`config.mk`:
```
export PLATFORM = asap7
export DESIGN_NAME = icetap_spi_master
export DESIGN_NICKNAME = d
export VERILOG_FILES = /design/src/rtl/icetap_spi_master_pkg.sv /design/src/rtl/icetap_spi_clkgen.sv /design/src/rtl/icetap_spi_master.sv
export SDC_FILE = /design/constraint.sdc
export NUM_CORES = 1
export LEC_CHECK = 0
export BUFFER_PORTS_ARGS = -buffer_cell BUFx3_ASAP7_75t_R
export CAP_MARGIN = 40
export CORE_ASPECT_RATIO = 0.7
export CORE_MARGIN = 2
export CORE_UTILIZATION = 45
export CORNER = TC
export DETAILED_ROUTE_END_ITERATION = 10
export GPL_TIMING_DRIVEN = 0
export PLACE_DENSITY = 0.66
export SLEW_MARGIN = 25
export SYNTH_ARGS = -nofsm -noshare
export SYNTH_HDL_FRONTEND = slang
export SYNTH_SLANG_ARGS = --single-unit
```
`constraint.sdc`:
```
# times in ps, capacitances in fF
create_clock -name scan_clk -period 644 [get_ports scan_clk]
set_input_delay 64.4 -clock scan_clk [delete_from_list [all_inputs] [get_ports scan_clk]]
set_output_delay 64.4 -clock scan_clk [all_outputs]
set_load 2 [all_outputs]
```
`src/rtl/icetap_spi_master_pkg.sv`:
```
// Shared constants and types for the icetap SPI master: chain-select codes,
// header width, SPI mode and the master FSM state encoding.
package icetap_spi_master_pkg;

  localparam int HDR_W    = 8;
  localparam int SPI_MODE = 0;

  localparam logic [7:0] CHAIN_CMD          = 8'h01;
  localparam logic [7:0] CHAIN_STATUS       = 8'h02;
  localparam logic [7:0] CHAIN_STORE_MASK   = 8'h03;
  localparam logic [7:0] CHAIN_TRIGGER_MASK = 8'h04;
  localparam logic [7:0] CHAIN_DATA         = 8'h05;

  typedef enum logic [1:0] {
    ST_IDLE,
    ST_SHIFT,
    ST_HOLD,
    ST_GAP
  } state_t;

  // The header goes out MSB first while the frame register shifts right.
  function automatic logic [7:0] reverse8(input logic [7:0] b);
    logic [7:0] r;
    for (int i = 0; i < 8; i++) r[i] = b[7-i];
    return r;
  endfunction

endpackage

```
`src/rtl/icetap_spi_clkgen.sv`:
```
// Half-period divider: ticks on the last scan_clk cycle of every half-period
// and toggles the SPI clock level on each tick.
module icetap_spi_clkgen #(
  parameter int CLK_DIV = 2
) (
  input  logic scan_clk,
  input  logic scan_reset_,
  input  logic run,
  input  logic restart,
  output logic tick,
  output logic level
);

  localparam int CW = (CLK_DIV > 1) ? $clog2(CLK_DIV) : 1;
  localparam logic [CW-1:0] RELOAD = CW'(CLK_DIV - 1);

  logic [CW-1:0] cnt;

  assign tick = run && (cnt == '0);

  always_ff @(posedge scan_clk or negedge scan_reset_) begin
    if (!scan_reset_) begin
      cnt   <= RELOAD;
      level <= 1'b0;
    end else if (restart) begin
      cnt   <= RELOAD;
      level <= 1'b0;
    end else if (tick) begin
      cnt   <= RELOAD;
      level <= ~level;
    end else if (run) begin
      cnt   <= cnt - 1'b1;
    end
  end

endmodule

```
`src/rtl/icetap_spi_master.sv`:
```
// Host-side SPI master for the icetap scan port: one request in, one mode-0
// frame (8-bit chain header + payload) out, captured MISO payload back.
//
//   state  | meaning
//   IDLE   | ready for a request; rsp_valid pulses here after a frame
//   SHIFT  | ss_ low, clocking 8+len bits
//   HOLD   | one half-period with spi_clk low, ss_ still low
//   GAP    | one half-period with ss_ high before the next frame
module icetap_spi_master
  import icetap_spi_master_pkg::*;
#(
  parameter int CLK_DIV  = 2,
  parameter int MAX_BITS = 64,
  parameter int LEN_BITS = $clog2(MAX_BITS + 1)
) (
  input  logic                scan_clk,
  input  logic                scan_reset_,
  input  logic                req_valid,
  output logic                req_ready,
  input  logic [7:0]          req_chain,
  input  logic [LEN_BITS-1:0] req_len,
  input  logic [MAX_BITS-1:0] req_wdata,
  output logic                rsp_valid,
  output logic [MAX_BITS-1:0] rsp_rdata,
  output logic                busy,
  output logic                spi_clk,
  output logic                spi_ss_,
  output logic                spi_mosi,
  input  logic                spi_miso
);

  localparam int FW = HDR_W + MAX_BITS;
  localparam int BW = $clog2(FW + 1);
  localparam int PW = (MAX_BITS > 1) ? $clog2(MAX_BITS) : 1;

  state_t state, state_nx;

  logic [FW-1:0]       frame;
  logic [MAX_BITS-1:0] rx;
  logic [BW-1:0]       bit_idx, bit_total;
  logic [PW-1:0]       pidx;
  logic [LEN_BITS-1:0] len_c;
  logic                tick, level, accept, last_bit, high_tick;

  assign accept    = req_valid && req_ready;
  assign req_ready = (state == ST_IDLE);
  assign busy      = !req_ready;
  assign len_c     = (req_len > LEN_BITS'(MAX_BITS)) ? LEN_BITS'(MAX_BITS) : req_len;
  assign last_bit  = (bit_idx == bit_total - BW'(1));
  assign high_tick = (state == ST_SHIFT) && tick && level;
  assign pidx      = PW'(bit_idx - BW'(HDR_W));
  assign spi_clk   = level && (state == ST_SHIFT);
  assign spi_ss_   = !((state == ST_SHIFT) || (state == ST_HOLD));

  icetap_spi_clkgen #(.CLK_DIV(CLK_DIV)) u_clkgen (
    .scan_clk    (scan_clk),
    .scan_reset_ (scan_reset_),
    .run         (state != ST_IDLE),
    .restart     (accept),
    .tick        (tick),
    .level       (level)
  );

  always_ff @(posedge scan_clk or negedge scan_reset_) begin
    if (!scan_reset_) state <= ST_IDLE;
    else              state <= state_nx;
  end

  always_comb begin
    state_nx = state;
    case (state)
      ST_IDLE:  if (accept) state_nx = ST_SHIFT;
      ST_SHIFT: if (high_tick && last_bit) state_nx = ST_HOLD;
      ST_HOLD:  if (tick) state_nx = ST_GAP;
      ST_GAP:   if (tick) state_nx = ST_IDLE;
      default:  state_nx = ST_IDLE;
    endcase
  end

  always_ff @(posedge scan_clk or negedge scan_reset_) begin
    if (!scan_reset_) begin
      frame     <= '0;
      rx        <= '0;
      bit_idx   <= '0;
      bit_total <= '0;
      spi_mosi  <= 1'b0;
      rsp_valid <= 1'b0;
      rsp_rdata <= '0;
    end else begin
      rsp_valid <= 1'b0;
      if (accept) begin
        frame     <= {req_wdata, reverse8(req_chain)};
        spi_mosi  <= req_chain[7];
        rx        <= '0;
        bit_idx   <= '0;
        bit_total <= BW'(HDR_W) + BW'(len_c);
      end else if (high_tick) begin
        // Header bits are clocked but their MISO is not kept.
        if (bit_idx >= BW'(HDR_W)) rx[pidx] <= spi_miso;
        frame    <= frame >> 1;
        spi_mosi <= last_bit ? 1'b0 : frame[1];
        bit_idx  <= bit_idx + BW'(1);
      end
      if ((state == ST_GAP) && tick) begin
        rsp_valid <= 1'b1;
        rsp_rdata <= rx;
      end
    end
  end

endmodule

```
Word level (Yosys, flattened, before mapping) --
Index checks and enable logic that the tools add are counted. W data, S select, Z words.
Word-level totals: register bits after elaboration 220, output and inout bits 70, logic and storage cells 73
Operators by class: $add $sub $neg 5, magnitude comparators 4, equality and inequality tests 8, multiplexer cells 25, bitwise logic cells 2, reductions and logical operators 19
Operators by type and width (count):
- $mux W64 | 3
- $mux W72 | 2
- $bwmux W64 | 1
- $mux W7 | 3
- $mux W1 | 10
- $logic_and A1 B1 Y1 | 8
- $mux W2 | 4
- $pmux W2 S4 | 1
- $reduce_bool A2 Y1 | 4
- $add A4 B7 Y7 const A | 1
- $add A7 B1 Y7 const B | 1
- $eq A7 B7 Y1 | 1
- $ge A7 B4 Y1 const B | 1
- $gt A7 B7 Y1 const B | 1
- $lt A6 B7 Y1 const B | 1
- $sub A7 B1 Y7 const B | 1
- $demux W1 S6 | 1
- $ge A6 B1 Y1 const B | 1
- $sub A6 B4 Y6 const B | 1
- $eq A2 B2 Y1 const B | 2
- $ne A2 B1 Y1 const B | 2
- $ne A2 B2 Y1 const B | 2
- $reduce_and A4 Y1 | 1
- $reduce_bool A3 Y1 | 1
- 7 further kinds | 9

Longest topological paths before layout --
Gate-level depths: netlist of the first run.
word-level depth 9, gate-level depth with buffers 8, depth with buffers taken out 6

Cells and area by module --
From an unflattened synthesis of the first run, not the netlist that was laid out.
Second synthesis, totals: cell total of the unflattened synthesis 1024, area, all modules 158.689 um^2
By module, submodules not included:
- icetap_spi_master | times used 1, cells each 1013, area an instance 157.158 um^2
- icetap_spi_clkgen | times used 1, cells each 11, area an instance 1.531 um^2

Worst setup path before layout of the first run --
No wires, ideal clock.
path kind register to register, start point register bit_idx[0], end point register bit_idx[6], arrival 288.1 ps, required time 625.5 ps, slack 337.4 ps, stages on the path, launching flop included 8, buffers on the path 2, period minus slack after synthesis 306.6 ps, path through DFFASRHQNx1 -> BUFx6f -> OR2x2 -> OR5x1 -> BUFx3 -> OR5x1 -> XOR2x2 -> AND2x4
Between the ends: cells in the longest elaborated chain, start to end 3
Ends and longest elaborated chain:
- start: declaration | line icetap_spi_master.sv:40 | logic [BW-1:0] bit_idx, bit_total;
- start signal: assignment | line icetap_spi_master.sv:102 | bit_idx <= bit_idx + BW'(1);
- $add A7 B1 Y7 | line icetap_spi_master.sv:102
- $mux W7 | line icetap_spi_master.sv:97 | end else if (high_tick) begin
- $mux W7 | line icetap_spi_master.sv:91 | if (accept) begin
Every way passes these cells. The select of a mux whose other input is x is not followed. A chain may end at the register's enable or synchronous reset.

Final worst setup path of the first run --
start point register u_clkgen.cnt, end point register rx[41]
Between the ends: cells in the longest elaborated chain, start to end 6
Ends and longest elaborated chain:
- start: declaration | line icetap_spi_clkgen.sv:17 | logic [CW-1:0] cnt;
- start signal: assignment | line icetap_spi_clkgen.sv:32 | cnt <= cnt - 1'b1;
- $not A1 Y1 | line icetap_spi_clkgen.sv:19 | assign tick = run && (cnt == '0);
- $logic_and A1 B1 Y1 | line icetap_spi_clkgen.sv:19
- $logic_and A1 B1 Y1 (2 in a row) | line icetap_spi_master.sv:50 | assign high_tick = (state == ST_SHIFT) && tick && level;
- $reduce_bool A2 Y1 (no line)
- $reduce_and A2 Y1 (no line)
- end signal: indexed assignment | line icetap_spi_master.sv:99 | if (bit_idx >= BW'(HDR_W)) rx[pidx] <= spi_miso;
- end: declaration | line icetap_spi_master.sv:39 | logic [MAX_BITS-1:0] rx;
Every way passes these cells.

==> flow_summary.json, run 1 <==
{
  "hpwlAfterDp_mm": 2.77,
  "io_pins": 153,
  "grt_util_all_layers_pct": 8.42,
  "post-place-ws_ps": 315,
  "wl_m2_mm": 1.49,
  "drt_iter0_markers": 381,
  "post_dp_cell_area_um2": 186,
  "final_core_util_pct": 55.8,
  "status": "completed",
  "numCtsBuffers": 14,
  "h-tree-depth": 1,
  "timing.rr.start": "u_clkgen.cnt",
  "synth_area_per_cell_um2": 0.149,
  "synthTopCellsByArea": "DFFASRHQNx1, AND3x1, AO221x1",
  "clkSlewWorstSetupHoldPaths_ps": 18,
  "num_antenna_cells": 0,
  "drc": 0,
  "antenna_left": 0,
  "layout-drive-gt1-share_pct": 30.7,
  "globalplace.congestion": 0.567,
  "yosys_warnings": 1,
  "cts_tree": "done",
  "setup_violations": 0,
  "die_w_um": 26.5,
  "hp-class": "input pin to register",
  "coreArea_um2": 345,
  "rows": 57,
  "r2r_end": "rx[41]",
  "min_period_ps": 342,
  "holdPathStages": 2,
  "regArea_um2": 83.0,
  "cts-resized-gates": 0,
  "root_buffer": "BUFx8",
  "vias_per_cell": 7.31,
  "slew_viol_final": 0,
  "wire_per_inst_um": 2.39,
  "final_area_um2": 192,
  "vias": 11600,
  "critPathKind": "register to register",
  "wirelength_mm": 3.79,
  "clock_latency_ps": 84,
  "grt_setup_unrepaired": "no",
  "end_kind": "register",
  "multi_input_area_um2": 60.7,
  "startpoint": "u_clkgen.cnt",
  "clock.fmax_mhz": 2920,
  "worst_slew_pin_slew_ps": 170,
  "grt_pass1_vias": 10000,
  "synthCells": 1066,
  "clock_path_buffers": 3,
  "whs_ps": 4.14,
  "finalNetCount": 1545,
  "hp-start": "req_wdata[47]",
  "cap_viol_max_count": 0,
  "numClockSinks": 219,
  "fill_cells": 1827,
  "finClkSkew_ps": 8.56,
  "finalSetupTns_ps": 0,
  "dp.cells": 1551,
  "reg2reg_slack_ps": 302,
  "endpoint": "rx[41]",
  "cp-start-kind": "register",
  "ys_types": 38,
  "critPathArrivalTime_ps": 414,
  "vdd_drop_max_v": 0.00257,
  "start_util_pct": 46.2,
  "p_leak_nw": 140,
  "drt_pass1_iterations": 5,
  "grt.overflow.total": 0,
  "ff2ff_path_depth": 6,
  "m3_length_mm": 1.67,
  "area_delta_synth_final_pct": 20.9,
  "ys_seq_area_share_pct": 52.1,
  "die_h_um": 19.7,
  "power.total_mw": 1.80,
  "die_area_um2": 523,
  "grt_max_degree": 95,
  "final-hold-violation-count": 0,
  "power_density_nw_per_um2": 9350,
  "layoutNonFillerInstCount": 1584,
  "synth_seq_cells": 219,
  "cp_max_fo": 10,
  "grt_pass1_wl_mm": 5.67,
  "synth_area_leader_cell": "DFFASRHQNx1",
  "io_buffers": 151,
  "slew_headroom_pct": 47.0,
  "syn_area_um2": 159,
  "required_ps": 716,
  "highest_layer": "M5",
  "setup_ws_ps": 302,
  "period_share_pct": 53.1,
  "synth_top_area_share_pct": 52.1,
  "dr_wl_m4_um": 419
}
flip-flops by register name (all words and copies together) (netlist names):
| signal | flops |
|---|---|
| frame | 71 |
| rsp_rdata | 64 |
| rx | 64 |
| bit_idx | 7 |
| bit_total | 7 |
| state | 2 |
| rsp_valid | 1 |
| spi_mosi | 1 |
| u_clkgen.cnt | 1 |
| u_clkgen.level | 1 |
cell families after synthesis:
group	Yosys count	share of synthesized area, %
AO/OA/AOI/OAI	275	20.3
XOR/XNOR	14	1.41
buffers and inverters	269	9.69
flip-flops	219	52.1
other	1	0.0275
AND/OR/NAND/NOR	288	16.4
cell usage in the layout, fill, tap and decap left out, types with 3 or more instances in the layout:
master | synthesis | layout
XOR2x2 | 3 | 3
AOI211x1 | 9 | 9
AO21x1 | 33 | 33
INVx2 | 3 | 3
AND2x2 | 6 | 6
NOR2x1 | 26 | 26
INVx1 | 169 | 169
OA21x2 | 92 | 92
TIEHIx1 | 1 | 219
BUFx8 | 0 | 6
XNOR2x2 | 11 | 11
OR4x2 | 3 | 3
AOI21x1 | 25 | 25
NAND2x1 | 76 | 76
BUFx16f | 0 | 12
BUFx6f | 8 | 8
AND3x1 | 124 | 124
NAND3x1 | 3 | 3
AO221x1 | 66 | 66
OR4x1 | 4 | 4
OR2x2 | 12 | 12
DFFASRHQNx1 | 219 | 219
OAI21x1 | 14 | 14
AO21x2 | 4 | 4
BUFx2 | 79 | 91
BUFx3 | 8 | 158
OA211x2 | 27 | 27
OR3x1 | 24 | 24
critical path: stages (launching register included):
cell and delay, ps:
DFFASRHQNx1 79, INVx1 26, OR4x1 57, OR4x2 69, BUFx6f 34, OA211x2 34
AO21x2 25
layout make-up:
type | count | area share (%)
Sequential cell | 219 | 43.1
Multi-Input combinational cell | 577 | 31.6
Clock inverter | 3 | 0.197
Tie cell | 219 | 4.98
Timing Repair Buffer | 162 | 7.72
Tap cell | 114 | 1.73
Clock buffer | 21 | 2.66
Inverter | 172 | 3.93
Buffer | 97 | 4.08
cell usage after synthesis (all sizes together):
master     count
OR2           13
NAND3          3
OAI21         14
AO211          1
BUF           97
OR4            7
OR5            2
TIEHI          1
AOI211         9
AO21          37
AND5           1
AO221         66
AOI21         25
AND4           4
XOR2           3
AND3         124
NAND2         77
XNOR2         11
DFFASRHQN    219
OA211         27
AO32           1
OAI22          2
AOI22          1
NOR2          26
OR3           24
INV          172
AND2           7
OA21          92
metal layers:
metal / up-vias / global-route usage, %
M1: 4138 / -
M2: 6476 / 21.3
M3: 818 / 15.2
M4: 146 / 2.73
M5: 0 / 2.41
M6: 0 / 0
M7: - / 0
power breakdown:
part	switching [mW]	internal, mW
clock	0.147	0.168
sequential	0.0690	0.560
combinational	0.436	0.419
total	0.652	1.15
worst min path at each step:
stage               slack [ps]           end
detailed placement          69  bit_total[5]
finish                       4     frame[55]
floorplan                   38  u_clkgen.cnt
global placement            69  bit_total[4]
global route               0.4     frame[55]
CTS                       0.04        rx[17]
repair_timing:
item / in CTS / in global routing
setup buffers: 0 / 0
endpoints found under the hold margin: 65 / 2
hold buffers: 7 / 2
No activity file was read; power rests on OpenSTA's default activity.
==> run 2, diff against run 1 <==
PLACE_DENSITY = 0.69   (was 0.66)
clock period = 278 ps   (was 644 ps; I/O delays follow)
==> flow_summary.json, run 2 (same netlist as run 1, synthesis figures left out) <==
{
  "comb_power_share_pct": 51.8,
  "vias": 12800,
  "rows": 57,
  "drt_pass1_iterations": 4,
  "slew_headroom_pct": 31.4,
  "grt.overflow.total": 0,
  "clock.fmax_mhz": 3390,
  "final_common_cell": "BUFx2",
  "setup_ws_ps": -17.4,
  "coreArea_um2": 345,
  "critPathArrivalTime_ps": 371,
  "num_antenna_cells": 0,
  "numClockSinks": 219,
  "sequentialPowerShare_pct": 32.0,
  "slew_viol_final": 0,
  "clock_latency_ps": 84,
  "worst_slew_pin_slew_ps": 219,
  "numCtsBuffers": 14,
  "grt_max_degree": 88,
  "clkSlewWorstSetupHoldPaths_ps": 17,
  "p_sw_share_pct": 35.5,
  "hpwlAfterDp_mm": 2.75,
  "hp-class": "input pin to register",
  "area_delta_synth_final_pct": 37.1,
  "slowest_stage": "DFFASRHQNx1",
  "path_depth": 6,
  "ff2ff_path_depth": 6,
  "power_density_nw_per_um2": 20800,
  "worst_path_largest_cell_delay_ps": 64,
  "top_register": "frame",
  "globalplace.congestion": 0.561,
  "io_buffers": 151,
  "critPathKind": "register to register",
  "final_cell_mix": "BUFx2, DFFASRHQNx1, TIEHIx1",
  "largest_reg_flops": 71,
  "finalNetCount": 1780,
  "die_h_um": 19.7,
  "die_w_um": 26.5,
  "drc": 0,
  "holdPathStages": 4,
  "antenna_left": 0,
  "cap_viol_max_count": 0,
  "finClkSkew_ps": 7.73,
  "p_leak_nw": 186,
  "start_util_pct": 46.2,
  "cp-start-kind": "register",
  "status": "finished with violations",
  "final-hold-violation-count": 0,
  "drt_iter0_markers": 392,
  "period_share_pct": 106,
  "wire_per_inst_um": 2.27,
  "root_buffer": "BUFx8",
  "clkPwrFrac_pct": 16.3,
  "io_pins": 153,
  "cts_tree": "done",
  "p_int_mw": 2.92,
  "violations": "setup timing",
  "die_area_um2": 523,
  "cp_top_family": "simple AND/OR/NAND/NOR gates",
  "finalSetupTns_ps": -522,
  "switchingPower_mw": 1.61,
  "end_kind": "register",
  "final_core_util_pct": 63.3,
  "vias_per_cell": 7.03,
  "grt_setup_unrepaired": "yes",
  "vdd_drop_max_v": 0.00732,
  "h-tree-depth": 1,
  "layout-drive-gt1-share_pct": 40.6,
  "cp_max_fo": 5,
  "grt_pass1_vias": 11300,
  "grt_pass1_wl_mm": 6.05,
  "wirelength_mm": 4.13,
  "reg_top3": "frame (71), rsp_rdata (64), rx (64)",
  "setup_violations": 87,
  "critPathBufInv": 2,
  "crit_chain": "BUFx3, OR4x1, OR4x2, BUFx6f, OA211x2, AO21x2",
  "grt_util_all_layers_pct": 8.87,
  "min_period_ps": 295,
  "required_ps": 354,
  "clock_path_buffers": 3
}
[run 2: cell types whose count changed in the layout (fill, tap and decap cells not counted), sizes merged]
cell     before  now
BUF         280  514
CKINVDC       0    1
INV         175  174
OR2          13   14
[run 2: worst register-to-register path, stage by stage, from the launching register on]
cell and delay, ps:
DFFASRHQNx1 64, BUFx3 27, OR4x1 47, OR4x2 61
BUFx6f 30, OA211x2 33, AO21x2 26
[run 2: through the flow]
step                      hold slack, ps  std cells  total power [mW]  setup WS [ps]  area (um^2)
after floorplan                     1.13       1284              2.98          -9.12          169
after global placement              51.3       1549              3.44           -137          186
after detailed placement            32.4       1551              3.46          -37.5          187
after CTS                          0.628       1783              4.35          -22.2          210
after global routing              -0.839       1819              4.68          -20.6          218
final                               2.34       1819              4.53          -17.4          218
[run 2: repair_timing]
action / 4_1_cts / 5_1_grt
pin swaps: 24 / 16
setup buffers: 36 / 13
endpoints found under the setup margin: 179 / 197
cloned: 6 / 12
hold buffers: 167 / 13
hold endpoints to repair: 158 / 13
resized for setup: 72 / 103
[run 2: final cells by class]
class	count	area, um^2
buffer	93	11.5
fill	1707	127
sequential	219	83.0
timing repair buffer	400	36.2
clock buffer	21	5.15
inverter	172	7.64
tap	114	3.32
multi-input combinational	578	61.3
clock inverter	3	0.598
tie	219	9.58
[run 2: per-layer routing]
metal  vias to the layer above  wire length [um]  GRT usage [%]  share of wire (%)
M3                        1006              1930           17.5                 47
M5                           0               188           1.93                4.6
M7                           -                 0              0                  0
M1                        4609                 -              -                  -
M2                        6993              1540           21.8                 37
M6                           0                 0              0                  0
M4                         171               475           2.15                 12
[run 2: power groups by stage]
stage          logic (mW)  clock network (mW)  registers (mW)
2_1_floorplan        1.53                   0            1.45
3_3_place_gp         1.97                   0            1.47
3_5_place_dp         1.99                   0            1.47
4_1_cts              2.16               0.742            1.45
5_1_grt              2.44               0.770            1.47
6_report             2.35               0.737            1.45
[run 2: final timing paths]
kind	endpoint	from	slack (ps)
max in group asynchronous	u_clkgen.cnt	scan_reset_	115
setup reg to reg	rx[54]	u_clkgen.level	-17
setup / recovery	rx[54]	u_clkgen.level	-17
min in group asynchronous	frame[33]	scan_reset_	7
hold reg to reg	rsp_rdata[6]	rx[6]	65
hold / removal	frame[43]	req_wdata[35]	2
==> run 3, diff against run 2 <==
BUFFER_PORTS_ARGS = -buffer_cell BUFx2_ASAP7_75t_R   (was -buffer_cell BUFx3_ASAP7_75t_R)
CTS_CLUSTER_SIZE = 40   (was unset)
RECOVER_POWER = 25   (was unset)
==> flow_summary.json, run 3 (same netlist as run 1, synthesis figures left out) <==
{
  "status": "finished with violations",
  "violations": "slew limit, setup timing",
  "min_period_ps": 296,
  "final-hold-violation-count": 0,
  "grt_util_all_layers_pct": 8.77,
  "clock.fmax_mhz": 3380,
  "finalSetupTns_ps": -462,
  "post-place-ws_ps": -36.7,
  "rows": 57,
  "end_kind": "register",
  "final_cell_mix": "BUFx2, DFFASRHQNx1, TIEHIx1",
  "grt_max_degree": 71,
  "area_delta_synth_final_pct": 32.5,
  "root_buffer": "BUFx8",
  "final_area_um2": 211,
  "cts_tree": "done",
  "layoutNonFillerInstCount": 1798,
  "slew_headroom_pct": -1.02,
  "wirelength_mm": 4.00,
  "period_share_pct": 107,
  "required_ps": 354,
  "clock_latency_ps": 84,
  "drt_pass1_iterations": 4,
  "grt.overflow.total": 0,
  "largest_reg_flops": 71,
  "finClkSkew_ps": 8.17,
  "finalNetCount": 1759,
  "vias": 12700,
  "grt_pass1_vias": 11100,
  "grt_pass1_wl_mm": 5.97,
  "numClockSinks": 219,
  "post_dp_cell_area_um2": 185,
  "wire_per_inst_um": 2.23,
  "grt_setup_unrepaired": "yes",
  "final_common_cell": "BUFx2",
  "dp.cells": 1552,
  "critPathArrivalTime_ps": 372,
  "coreArea_um2": 345,
  "top_register": "frame",
  "cp_max_fo": 5,
  "slew_viol_final": 17,
  "num_antenna_cells": 0,
  "setup_violations": 67,
  "hpwlAfterDp_mm": 2.77,
  "hp-class": "input pin to register",
  "vdd_drop_max_v": 0.00754,
  "power.total_mw": 4.44,
  "critPathKind": "register to register",
  "whs_ps": 1.29,
  "die_w_um": 26.5,
  "cap_viol_max_count": 0,
  "worst_slew_pin_slew_ps": 323,
  "layout-drive-gt1-share_pct": 40.0,
  "die_area_um2": 523,
  "h-tree-depth": 1,
  "start_util_pct": 46.2,
  "final_core_util_pct": 61.2,
  "vias_per_cell": 7.04,
  "p_leak_nw": 167,
  "antenna_left": 0,
  "setup_ws_ps": -18.3,
  "clock_path_buffers": 3,
  "reg_top3": "frame (71), rsp_rdata (64), rx (64)",
  "drc": 0,
  "clkSlewWorstSetupHoldPaths_ps": 22,
  "io_buffers": 151,
  "cp-start-kind": "register",
  "fill_cells": 1754,
  "power_density_nw_per_um2": 21000,
  "numCtsBuffers": 14,
  "die_h_um": 19.7,
  "io_pins": 153,
  "globalplace.congestion": 0.564,
  "drt_iter0_markers": 342
}
run 3: final cells by class:
class	instances	area, um^2	share of cell area, %
sequential	219	83.0	39.3
multi-input combinational	578	61.3	29.1
timing repair buffer	377	30.4	14.4
buffer	95	10.0	4.74
tie	219	9.58	4.54
inverter	172	7.67	3.63
clock buffer	20	5.18	2.45
tap	114	3.32	1.58
clock inverter	4	0.467	0.221
run 3: path summary, 6_finish.rpt:
kind                                    start        end  slack (ps)  cells past startpoint
worst max-delay path               bit_idx[5]     rx[54]         -18                      6
worst min-delay path            req_wdata[48]  frame[56]           1                      4
worst max register to register     bit_idx[5]     rx[54]         -18                      6
worst min register to register       frame[6]   frame[5]          67                      2
max in group asynchronous         scan_reset_     rx[34]          37                      6
min in group asynchronous         scan_reset_  frame[33]          27                      5
run 3: worst max-delay path, cell delays in order, from the launching register on:
cell	delay (ps)
DFFASRHQNx1	72
AND3x4	37
AO21x1	30
OR4x2	61
BUFx6f	27
OA211x2	31
AO21x2	25
run 3: power by group:
| part | internal [mW] | switching (mW) | total, mW |
|---|---|---|---|
| clock | 0.398 | 0.344 | 0.742 |
| sequential | 1.30 | 0.154 | 1.45 |
| combinational | 1.15 | 1.10 | 2.25 |
| total | 2.84 | 1.60 | 4.44 |
run 3: routing by layer:
metal | up-vias | track usage [%] | routed length (um) | share of wire, %
M1 | 4567 | - | - | -
M2 | 6904 | 22.1 | 1510 | 38
M4 | 150 | 2.07 | 463 | 12
M3 | 1030 | 16.9 | 1860 | 46
M6 | 0 | 0 | 0 | 0
M7 | - | 0 | 0 | 0
M5 | 0 | 1.93 | 178 | 4.4
run 3: timing repair:
item                                    4_1_cts  5_1_grt
resized for setup                            67       55
pin swaps                                    25       11
hold buffers                                167        8
endpoints found under the setup margin      184      193
endpoints found under the hold margin       241        8
cloned                                        4        7
setup buffers                                32        7
